File: config.mk
export PLATFORM = ihp-sg13g2
export DESIGN_NAME = int_sequencer
export DESIGN_NICKNAME = d
export VERILOG_FILES = /design/src/rtl/int_sequencer.sv
export SDC_FILE = /design/constraint.sdc
export NUM_CORES = 1
export LEC_CHECK = 0
export BUFFER_PORTS_ARGS = -buffer_cell sg13g2_buf_2
export CORE_ASPECT_RATIO = 0.5
export CORE_MARGIN = 17
export CORE_UTILIZATION = 46
export DETAILED_ROUTE_END_ITERATION = 16
export GPL_TIMING_DRIVEN = 1
export PLACE_DENSITY = 0.81
export SKIP_CTS_REPAIR_TIMING = 1
export SLEW_MARGIN = 0
export SYNTH_ARGS = -nofsm -noshare
export SYNTH_HDL_FRONTEND = slang
export SYNTH_SLANG_ARGS = --single-unit
File: constraint.sdc
create_clock -name clk -period 1.1 [get_ports clk]
set_input_delay 0.11 -clock clk [delete_from_list [all_inputs] [get_ports clk]]
set_output_delay 0.11 -clock clk [all_outputs]
set_load 0.05 [all_outputs]
File: src/rtl/int_sequencer.sv
// int_sequencer -- interrupt entry sequencer for the 5-stage pipeline.
//
// Latches an interrupt request, freezes fetch, lets in-flight instructions
// drain, pushes the resume PC (and optionally the CCR flags) through the
// memory stage, reads the handler address from VEC_ADDR and redirects the PC.
//
// Optional feature: define INT_SAVE_FLAGS_EN to push the {C,N,Z} flags as a
// third stack word (PUSH_LO -> PUSH_FLG -> VEC_RD). Without it only the two
// PC halves are pushed and flags_in is ignored.
//
// Parameters:
//   DRAIN_CYC   cycles spent in DRAIN (must be >= 1)
//   VEC_ADDR    data-memory address of the handler PC
// Ports:
//   clk, rst               clock, synchronous active-high reset
//   int_req                level interrupt request
//   rti_done               pulse when RTI retires; ends in_service
//   pc_in, flags_in        resume PC and CCR from the pipeline
//   push_ack, rd_ack       memory-stage handshakes
//   rd_data                vector read data
//   stall_fetch/inject_nop pipeline freeze controls
//   push_req/push_data     stack push request and word
//   rd_req/rd_addr         vector read request and address
//   pc_load/pc_load_val    PC redirect strobe and handler PC
//   in_service             handler active
// All outputs are registered.
module int_sequencer #(
   parameter int          DRAIN_CYC = 3,
   parameter logic [31:0] VEC_ADDR  = 32'h0000_0000
) (
   input  logic        clk,
   input  logic        rst,
   input  logic        int_req,
   input  logic        rti_done,
   input  logic [31:0] pc_in,
   input  logic [2:0]  flags_in,
   input  logic        push_ack,
   input  logic        rd_ack,
   input  logic [31:0] rd_data,
   output logic        stall_fetch,
   output logic        inject_nop,
   output logic        push_req,
   output logic [15:0] push_data,
   output logic        rd_req,
   output logic [31:0] rd_addr,
   output logic        pc_load,
   output logic [31:0] pc_load_val,
   output logic        in_service
);

   localparam int CNT_W = (DRAIN_CYC > 2) ? $clog2(DRAIN_CYC) : 1;
   localparam logic [CNT_W-1:0] CNT_LOAD = CNT_W'(DRAIN_CYC - 1);

   typedef enum logic [2:0] {
      IDLE, DRAIN, PUSH_HI, PUSH_LO, PUSH_FLG, VEC_RD, JUMP
   } stateT;

   stateT            state, stateNext;
   logic [CNT_W-1:0] cnt, cntNext;
   logic [31:0]      pcCap, pcCapNext;
   logic [15:0]      pushDataNext;
   logic [31:0]      pcLoadValNext;
   logic             pending;
   logic             accept;
`ifdef INT_SAVE_FLAGS_EN
   logic [2:0]       flagsCap, flagsCapNext;
`else
   logic             unusedFlags;
   assign unusedFlags = ^flags_in;
`endif

   // Next-state decode; outputs are then registered from the next state so
   // they line up with the state they describe.
   always_comb begin
      stateNext     = state;
      cntNext       = cnt;
      pcCapNext     = pcCap;
`ifdef INT_SAVE_FLAGS_EN
      flagsCapNext  = flagsCap;
`endif
      // An rti_done in the same cycle releases in_service before the check.
      accept        = (state == IDLE) && (pending || int_req) &&
                      !(in_service && !rti_done);
      pcLoadValNext = pc_load_val;
      pushDataNext  = 16'h0000;

      case (state)
         IDLE: begin
            if (accept) begin
               stateNext = DRAIN;
               cntNext   = CNT_LOAD;
            end
         end
         DRAIN: begin
            if (cnt == '0) begin
               stateNext = PUSH_HI;
               // Capture on the exit edge so a branch resolved while draining
               // supplies its target as the resume PC.
               pcCapNext = pc_in;
`ifdef INT_SAVE_FLAGS_EN
               flagsCapNext = flags_in;
`endif
            end else begin
               cntNext = cnt - 1'b1;
            end
         end
         PUSH_HI: if (push_ack) stateNext = PUSH_LO;
`ifdef INT_SAVE_FLAGS_EN
         PUSH_LO:  if (push_ack) stateNext = PUSH_FLG;
         PUSH_FLG: if (push_ack) stateNext = VEC_RD;
`else
         PUSH_LO:  if (push_ack) stateNext = VEC_RD;
`endif
         VEC_RD: begin
            if (rd_ack) begin
               stateNext     = JUMP;
               pcLoadValNext = rd_data;
            end
         end
         JUMP:    stateNext = IDLE;
         default: stateNext = IDLE;
      endcase

      case (stateNext)
         PUSH_HI: pushDataNext = pcCapNext[31:16];
         PUSH_LO: pushDataNext = pcCapNext[15:0];
`ifdef INT_SAVE_FLAGS_EN
         PUSH_FLG: pushDataNext = {13'b0, flagsCapNext};
`endif
         default: pushDataNext = 16'h0000;
      endcase
   end

   always_ff @(posedge clk) begin
      if (rst) begin
         state       <= IDLE;
         cnt         <= '0;
         pcCap       <= '0;
`ifdef INT_SAVE_FLAGS_EN
         flagsCap    <= '0;
`endif
         pending     <= 1'b0;
         in_service  <= 1'b0;
         stall_fetch <= 1'b0;
         inject_nop  <= 1'b0;
         push_req    <= 1'b0;
         push_data   <= '0;
         rd_req      <= 1'b0;
         rd_addr     <= '0;
         pc_load     <= 1'b0;
         pc_load_val <= '0;
      end else begin
         state       <= stateNext;
         cnt         <= cntNext;
         pcCap       <= pcCapNext;
`ifdef INT_SAVE_FLAGS_EN
         flagsCap    <= flagsCapNext;
`endif
         // Acceptance consumes the request, even one arriving that same cycle.
         pending     <= accept ? 1'b0 : (pending | int_req);
         if (accept)
            in_service <= 1'b1;
         else if (rti_done)
            in_service <= 1'b0;
         stall_fetch <= (stateNext != IDLE);
         inject_nop  <= (stateNext != IDLE);
         push_req    <= (stateNext == PUSH_HI) || (stateNext == PUSH_LO) ||
                        (stateNext == PUSH_FLG);
         push_data   <= pushDataNext;
         rd_req      <= (stateNext == VEC_RD);
         rd_addr     <= (stateNext == VEC_RD) ? VEC_ADDR : 32'h0000_0000;
         pc_load     <= (stateNext == JUMP);
         pc_load_val <= pcLoadValNext;
      end
   end

endmodule

**After elaboration in Yosys (flattened, before gate mapping)**

Index checks and enable logic that the tools add are counted.

- Flip-flop bits (word level): 91
- Input bits: 73
- Output and inout bits: 86
- Logic and storage cells: 54

- Add/sub/neg operators: 1
- Eq/ne operators: 11
- Mux-type cells: 14
- Bitwise operators: 1
- Reduce and logical (&&, ||, !) cells: 16

Operators with widths:

| cell | count |
|---|---|
| 32-bit 2-to-1 mux | 2 |
| 16-bit one-hot mux with 2 select lines | 1 |
| 3-bit 2-to-1 mux | 5 |
| 3-bit one-hot mux with 5 select lines | 1 |
| 3-bit by 2-bit equality test with 1-bit output, second input constant | 4 |
| 3-bit equality test, second input constant | 4 |
| 2-bit 2-to-1 mux | 2 |
| 2-bit inequality test, second input constant | 2 |
| 2-bit one-hot mux with 2 select lines | 1 |
| 2-bit nonzero test | 2 |
| 3-bit by 1-bit equality test with 1-bit output, second input constant | 1 |
| 1-bit logical AND | 3 |
| 3-bit zero test | 1 |
| 1-bit logical OR | 3 |
| 3-bit AND reduction | 1 |
| 3-bit nonzero test | 1 |
| 1-bit zero test | 2 |
| 2-bit zero test | 1 |
| 1-bit 2-to-1 mux | 2 |
| 2-bit AND reduction | 1 |
| 2-bit OR reduction | 1 |
| 2-bit by 1-bit subtractor with 2-bit output, second input constant | 1 |
| 1-bit OR | 1 |

**Longest topological paths before layout**

Gate-level depths: netlist of the first run.

- Depth after elaboration: 9
- Gate-level depth with buffers: 8
- Mapped depth without buffers: 5

**Least setup slack after synthesis of the first run**

OpenSTA, ideal clock, no wires.

- Path kind: register -> register
- Start point: reg state[1]
- End point: reg push_data[15]
- Setup time: 128 ps
- Arrival time: 1064 ps
- Data required time: 972 ps
- Path slack: -92 ps
- Stages on the path, launching flop included: 7
- Path buffers: 1
- Period minus slack after synthesis: 1192 ps
- Path through: dfrbpq_1 -> nand2b_2 -> nor4_2 -> buf_8 -> mux2_2 -> nor2_2 -> nor3_2

- Longest elaborated chain between the ends: 7
- Elaborated cells between the ends (all ways): 17
- Classes of those cells: 6 x eq/ne; 8 x mux; 3 x reduce/logical

RTL lines:

| item | RTL line | source |
|---|---|---|
| from (decl) | 58 | `stateT state, stateNext;` |
| from (signal assigned) | 153 | `state <= stateNext;` |
| 3-bit zero test | 82, 87 |  |
| 1-bit logical AND (2 in series) | 82 | `accept = (state == IDLE) && (pending \|\| int_req) &&` |
| 3-bit 2-to-1 mux | 89 | `if (accept) begin` |
| 3-bit one-hot mux with 5 select lines | 87 | `case (state)` |
| 3-bit by 2-bit equality test with 1-bit output | 124 | `case (stateNext)` |
| 16-bit one-hot mux with 2 select lines (*) | 124 |  |
| to (signal assigned) | 169 | `push_data <= pushDataNext;` |
| to (decl) | 43 | `output logic [15:0] push_data,` |

Mark *: on every way between the ends. The rest lies on a longest branch, timed or not.
A chain may end at the register's enable or synchronous reset.

**Worst setup path in the final report of the first run**

- Start point: reg state[1]
- End point: reg push_data[2]

Same word-level chain as after synthesis.

==> results.md, run 1 <==
* Global-route wire length before repair at roughly 22000 µm
* Final Cycle Share at 106%
* Clock insertion delay at the later pin of the skew report at a little under 300 ps
* Final setup margin at -68.0 ps
* Post-Place Setup Slack at -41.9 ps
* Pwr dens at around 940 nW/µm²
* Clock buffer count from CTS at 17
* Avg WL per Cell at about 23 µm
* Routability cong. at slightly below 0.6
* Power Total at approximately 10 mW
* H-tree levels at 4
* CTS tree: done
* Layout Cells excl Fill at 706
* Hold Fails Final Rpt at 3
* Synth Warn # at 1
* Fin util at a little over two thirds
* Largest net degree at the start of global routing at 17
* Data required, critical path at ~1300 ps
* Worst-margin pin slew at between 200 and 250 ps
* Crit path DAT at 1350 ps
* Slew headroom at between 90% and 100%
* Worst Path Max Fanout at 8
* Total of max-cap violations at 0
* RSZ-0062 raised after global routing: true
* Vias in the first global route at roughly 3300
* Grt ovf at 0
* Initial core utilization at approximately half
* Post-synthesis instance total at a little over 400
* CP Class: flop to flop
* DP HPWL at around 12000 µm
* Setup Skew at approximately 8.7 ps
* CTS root buffer: buf_8
* Nets at approximately 770
* Core Area at approximately 16000 µm²
* Die Area at roughly 27000 µm²
* Yosys cell types at 28
* Register area share after synthesis at around three fifths
* Max-fanout violation count at 1
* Post-route cell area at approximately 11000 µm²
* Chip height at 125 µm
* Hold slack at -5.07 ps
* Worst setup SP type: flop
* Synth area leader: dfrbpq_1
* Final Max Tran Viols at 0
* Worst-path clk slew at ~30 ps
* Via count at 3291
* # fillers at roughly 670
* Number of I/O port buffers at roughly 120
* Vias per inst at about 4.7
* # rows at 23
* Violated checks: negative hold slack, max-fanout violations, negative setup slack
* Post-synth top area share at about three fifths
* Footprint of the multi-input gates at roughly 2700 µm²
* Clock Path Buffers at 2
* Overall track demand over capacity in global routing at around 7.4%
* Max VDD drop at about 20000 µV
* Final setup violation count at 31
* ANT nets after route at 0
* Antenna cells at 0
* Total wire length at ~16000 µm
* Synth-to-layout area growth at 46.4%
* DP Area at 9590 µm²
* Share of layout cells above drive strength 1 at 33.1%
* DP Cell Count at about 640
* Crit. End Element: flop
* Flops & latches, synth at between 90 and 100
* Overall die width at 215 µm
* FF/Latch Area at between 4000 and 5000 µm²
* # IOs at approximately 160
* Hold WC Path Type: primary input to flop
* TritonCTS Sinks at 91
* Initial antenna violation count at 0
* Fmax achieved at about 0.86 GHz
* Synth top area cells: dfrbpq_1, nand2_1, buf_1
* Status: finished with violations
* Fin crit period at 1170 ps
* Drt pass-1 iters at 4
* Initial DRC Count at around 140
* Leakage at between 300 and 400 nW
* Tap Count at 0
* Post-Syn Area at about 7600 µm²
* Avg Cell Area, Syn at approximately 19 µm²
* DRC at 0
==> critical path, stage by stage (launching register included) <==
cell	delay, ps
dfrbpq_2	180
nand2b_2	110
nor4_2	200
buf_4	180
buf_8	100
mux2_2	190
nor2_2	60
nor3_2	40
==> metrics by stage <==
step / hold slack (ps) / setup TNS, ps
2_1_floorplan: 216 / -2250
3_5_place_dp: 281 / -389
3_3_place_gp: 277 / -157
5_1_grt: 1.24 / -3540
6_report: -5.07 / -1290
4_1_cts: -29.8 / -1230
==> flip-flops by register name, summed over array words and instances, names as in the netlist <==
signal and flops:
push_req 1, pending 1, in_service 1, rd_req 1, pc_load_val 32, inject_nop 1, pc_load 1, push_data 16
pcCap 32, state 3, cnt 2
==> per-layer routing <==
metal	wire, µm	share of wire, %	vias to the layer above	global-route usage, %
Metal5	0	0	-	0
Metal4	217	1.4	0	0
Metal3	6080	38	47	10.9
Metal2	9690	61	1424	19.6
Metal1	-	-	1820	-
==> power breakdown <==
part	switching [mW]	internal [mW]	total [mW]
clock network	1.03	2.29	3.32
logic	1.14	1.06	2.20
registers	0.0587	4.89	4.95
total	2.23	8.23	10.5
==> Yosys cell counts, drive strengths merged <==
library cell / n
nand2: 67
nand2b: 6
dfrbpq: 91
o21ai: 1
a22oi: 1
nand3: 4
inv: 1
and2: 1
tielo: 1
tiehi: 1
nand3b: 1
mux2: 32
nor2b: 34
a21oi: 37
buf: 58
nor3: 18
or2: 3
nor4: 1
nor2: 42
and3: 2
or3: 1
==> cells by family after synthesis <==
family,after synthesis,share of synthesized area [%]
other,2,0.192
DFF,91,58.9
AOI/OAI and AO/OA,39,4.70
muxes,32,8.01
buffers and inverters,59,6.62
and+or+nand+nor,180,21.6
==> final cells by class <==
cell class	instances	share of cell area (%)
Inverter	1	0.0491
Tie cell	123	8.05
Multi-Input combinational cell	251	23.9
Clock buffer	27	7.42
Clock inverter	5	0.246
Sequential cell	91	40.3
Timing Repair Buffer	208	20.0
==> path summary, 6_finish.rpt <==
kind / from / slack (ps) / to / depth (start not counted)
worst max-delay path: state[1] / -70 / push_data[2] / 7
worst min-delay path: rd_data[9] / -5 / pc_load_val[9] / 3
worst max register to register: state[1] / -70 / push_data[2] / 7
worst min register to register: pc_load_val[26] / 290 / pc_load_val[26] / 2
==> layout by cell type (no fill, tap or decap), types with 4 or more instances in the layout <==
cell,Yosys,final
buf_2,2,133
inv_1,1,6
nand3_1,4,4
buf_1,50,41
buf_8,3,9
dlygate4sd3_1,0,25
a21oi_1,37,37
tielo,1,32
buf_4,3,10
nor2_2,14,26
nand2_1,67,66
tiehi,1,91
nand2b_1,5,4
mux2_2,14,14
nor2_1,28,16
mux2_1,18,18
buf_16,0,17
nor2b_1,34,33
dfrbpq_1,91,88
nor3_2,16,16
Power figures use the tool's default switching activity.
==> run 2, diff against run 1 <==
ABC_AREA = 0   (was unset)
CORE_UTILIZATION = 45   (was 46)
PLACE_DENSITY = 0.79   (was 0.81)
==> results.md, run 2 (synthesis results as in run 1) <==
* Setup Skew at ~4.4 ps
* H-tree levels at 4
* Vias in the first global route at around 3400
* Clock Path Buffers at 2
* Grt ovf at 0
* Clock buffer count from CTS at 17
* Worst Path Max Fanout at 8
* R2r worst-path depth at 7
* CP Class: flop to flop
* Chip height at 126 µm
* Total of max-cap violations at 0
* DRC at 0
* Hold wc startpoint: rd_data[3]
* Master of the slowest instance on the critical path: dfrbpq_2
* Hold slack at -5.33 ps
* Via count at around 3400
* Violated checks: negative hold slack, max-fanout violations, negative setup slack
* Worst-margin pin slew at approximately 240 ps
* DP Cell Count at 631
* Layout Cells excl Fill at 700
* Overall die width at 217 µm
* Final Cycle Share at 102%
* Leakage at about 400 nW
* Tap Count at 0
* WHS Endpoint: pc_load_val[3]
* Vias per inst at approximately 4.9
* Hold WC Path Type: primary input to flop
* Pwr dens at ~950 nW/µm²
* Routability cong. at 0.555
* Post-route cell area at roughly 11000 µm²
* Max VDD drop at between 15000 and 20000 µV
* Total wire length at around 17000 µm
* Slew headroom at around nine tenths
* Share of layout cells above drive strength 1 at 32.6%
* RSZ-0062 raised after global routing: true
* Data required, critical path at 1270 ps
* Nets at 760
* Avg WL per Cell at approximately 24 µm
* Regs by FF count: pcCap: 32 flops, pc_load_val: 32 flops, push_data: 16 flops
* ANT nets after route at 0
* FF-to-FF setup slack at -20 ps
* Largest net degree at the start of global routing at 17
* Most frequent cells in the layout: buf_2, tiehi, dfrbpq_1
* Crit. End Element: flop
* CTS tree: done
* CTS root buffer: buf_8
* Crit path DAT at ~1300 ps
* Final setup violation count at 12
* Post-Place Setup Slack at -103 ps
* Overall track demand over capacity in global routing at roughly 7.5%
* Footprint of the multi-input gates at between 2000 and 3000 µm²
* # rows at 23
* Worst setup SP type: flop
* Die Area at approximately 27000 µm²
* Fmax achieved at 0.894 GHz
* Min-Delay Path Depth at 3
* Hold Fails Final Rpt at 2
* Initial core utilization at roughly 48%
* TritonCTS Sinks at a little over 90
* Reg-to-Reg Start: state[1]
* Fin util at 69.8%
* Final setup margin at -18.8 ps
* Final Max Tran Viols at 0
* Clock insertion delay at the later pin of the skew report at 300 ps
* # IOs at 159
* Max stage delay on crit path at between 150 and 200 ps
* Worst path cell trace: buf_1 -> nor3_2 -> nand3_1 -> nand3_1 -> buf_8 -> nor2_1 -> nor3_2
* Status: finished with violations
* Fin Setup TNS at -92.7 ps
* Drt pass-1 iters at 4
* DP Area at 9570 µm²
* Worst r2r dst: push_data[10]
* Worst-path clk slew at 30 ps
* DP HPWL at 12200 µm
* Core Area at 15900 µm²
* # fillers at 708
* Max-fanout violation count at 1
* Synth-to-layout area growth at 46.6%
* Initial DRC Count at about 140
* Fin crit period at about 1100 ps
* FF/Latch Area at between 4000 and 5000 µm²
* Initial antenna violation count at 0
* Commonest non-fill, non-tap cell in the layout: buf_2
* Antenna cells at 0
* Global-route wire length before repair at between 20000 and 25000 µm
* Number of I/O port buffers at between 100 and 150
## run 2: changes by cell type in the layout (fill, tap and decap cells not counted), sizes merged
cell	change
dlygate4sd3	+5
buf	-11
## run 2: how the worst max path moves through the flow
| stage | to | cells past startpoint | slack, ps | start |
|---|---|---|---|---|
| 3_5_place_dp | push_data[5] | 6 | -100 | state[0] |
| 2_1_floorplan | push_data[15] | 6 | -70 | state[1] |
| 3_3_place_gp | push_data[1] | 6 | -10 | state[2] |
| 4_1_cts | push_data[5] | 6 | -100 | state[0] |
| 6_report | push_data[10] | 7 | -20 | state[1] |
| 5_1_grt | push_data[10] | 7 | -80 | state[1] |
## run 2: final cells by class
type	instances	area share [%]
sequential	91	40.2
multi-input combinational	251	24.0
timing repair buffer	202	20.0
tie	123	8.04
clock buffer	27	7.41
clock inverter	5	0.245
inverter	1	0.0490
## run 2: stage by stage
step,power (mW),hold WS (ps)
6_report,10.6,-5.33
2_1_floorplan,6.46,216
4_1_cts,10.4,-37.1
3_5_place_dp,6.98,283
5_1_grt,10.9,-1.99
3_3_place_gp,6.95,279
## run 2: worst max-delay path: cells and delay by family, from the launching register on
family	cells	cell delay (ps)
simple gates	5	570
buf+inv	2	230
flops	1	190
## run 2: power breakdown
group | internal [mW] | switching (mW)
logic | 1.10 | 1.16
clock network | 2.29 | 1.05
registers | 4.89 | 0.0693
## run 2: metal layers
layer   up-vias  global-route usage [%]  wire length [µm]
Metal1     1809                       -                 -
Metal2     1523                    20.3              9940
Metal3       65                    10.9              6280
Metal4        0                       0               366
Metal5        -                       0                 0
==> run 3, diff against run 2 <==
CELL_PAD_IN_SITES_DETAIL_PLACEMENT = 0   (was unset)
CELL_PAD_IN_SITES_GLOBAL_PLACEMENT = 2   (was unset)
CORE_UTILIZATION = 30   (was 45)
PLACE_DENSITY = 0.81   (was 0.79)
==> results.md, run 3 (synthesis results as in run 1) <==
* Largest net degree at the start of global routing at 17
* Total wire length at between 15000 and 20000 µm
* # IOs at around 160
* Fin Setup TNS at -158 ps
* Synth-to-layout area growth at 48.0%
* DRC at 0
* Overall track demand over capacity in global routing at around 5.5%
* Avg WL per Cell at 22.7 µm
* Worst Path Max Fanout at 8
* Worst setup SP type: flop
* Hold Fails Final Rpt at 0
* CTS root buffer: buf_8
* RSZ-0062 raised after global routing: true
* Vias per inst at 4.47
* Worst-margin pin slew at 234 ps
* Pwr dens at roughly 940 nW/µm²
* Via count at roughly 3200
* Total of max-cap violations at 0
* Clock buffer count from CTS at 17
* Commonest non-fill, non-tap cell in the layout: buf_2
* Final Cycle Share at 103%
* Clock insertion delay at the later pin of the skew report at roughly 300 ps
* DP Cell Count at about 630
* Setup Skew at 8.19 ps
* Vias in the first global route at 3287
* # rows at 29
* Regs by FF count: pcCap: 32 flops, pc_load_val: 32 flops, push_data: 16 flops
* TritonCTS Sinks at 91
* Antenna cells at 0
* Final setup violation count at 15
* Fin crit period at 1130 ps
* DP Area at between 9000 and 10000 µm²
* Share of layout cells above drive strength 1 at between 30% and 40%
* Tap Count at 0
* Worst-path clk slew at around 30 ps
* Most frequent cells in the layout: buf_2, tiehi, dfrbpq_1
* Leakage at 907 nW
* Violated checks: max-fanout violations, negative setup slack
* Crit. End Element: flop
* Post-route cell area at 11200 µm²
* Drt pass-1 iters at 4
* ANT nets after route at 0
* Final Max Tran Viols at 0
* Initial antenna violation count at 0
* Overall die width at around 260 µm
* Initial DRC Count at 106
* Fmax achieved at 0.884 GHz
* Routability cong. at about 0.54
* DP HPWL at about 12000 µm
* Final setup margin at -31.7 ps
* Grt ovf at 0
* Chip height at ~150 µm
* Initial core utilization at a little under a third
* Max VDD drop at roughly 13000 µV
* Post-Place Setup Slack at -26.2 ps
* Global-route wire length before repair at 23000 µm
* Slew headroom at about nine tenths
* Die Area at 37800 µm²
* Clock Path Buffers at 2
* CTS tree: done
* Crit path DAT at between 1000 and 1500 ps
* Nets at 766
* Status: finished with violations
* H-tree levels at 4
* Hold WC Path Type: primary input to flop
* Max-fanout violation count at 1
* CP Class: flop to flop
* Data required, critical path at approximately 1300 ps
* Number of I/O port buffers at 123
* Core Area at about 25000 µm²
* Layout Cells excl Fill at between 700 and 800
## run 3: cell types whose count changed in the layout (fill, tap and decap cells not counted), sizes merged
cell / change
buf: +3
dlygate4sd3: +3
## run 3: final cells by class
type                    count  area, µm²
inverters                   1       5.44
tie cells                 123        893
fillers                  1488      13400
repair buffers            208       2330
multi-input cells         251       2670
clock inverters             5       27.2
clock buffers              27        822
flip-flops and latches     91       4460
## run 3: power by group
group          total [mW]  switching (mW)  internal (mW)
clock                3.37            1.08           2.29
sequential           4.95          0.0608           4.89
combinational        2.24            1.14           1.10
## run 3: worst max-delay path, cell delays in order, from the launching register on
cell and delay, ps:
dfrbpq_2 180, nand2b_2 110, nor4_2 200, buf_8 150
buf_8 90, mux2_2 180, nor2_2 70, nor3_2 40
## run 3: metrics by stage
step | hold slack [ps] | util, % | power (mW)
after floorplan | 216 | - | 6.46
after global placement | 277 | 39.2 | 6.98
after global routing | 48.4 | 45.6 | 11.0
after detailed placement | 283 | 39.2 | 6.98
final | 38.3 | 45.6 | 10.6
after CTS | -34.6 | 42.7 | 10.4
## run 3: metal layers
metal	GRT usage, %	wire (µm)
Metal5	0	0
Metal2	15.2	10100
Metal4	0	182
Metal3	7.58	5750
## run 3: final timing paths
| check | cells past startpoint | from | endpoint | slack (ps) |
|---|---|---|---|---|
| hold / removal | 3 | push_ack | state[2] | 40 |
| hold reg to reg | 2 | pc_load_val[15] | pc_load_val[15] | 290 |
| setup reg to reg | 7 | state[1] | push_data[11] | -30 |
| setup / recovery | 7 | state[1] | push_data[11] | -30 |
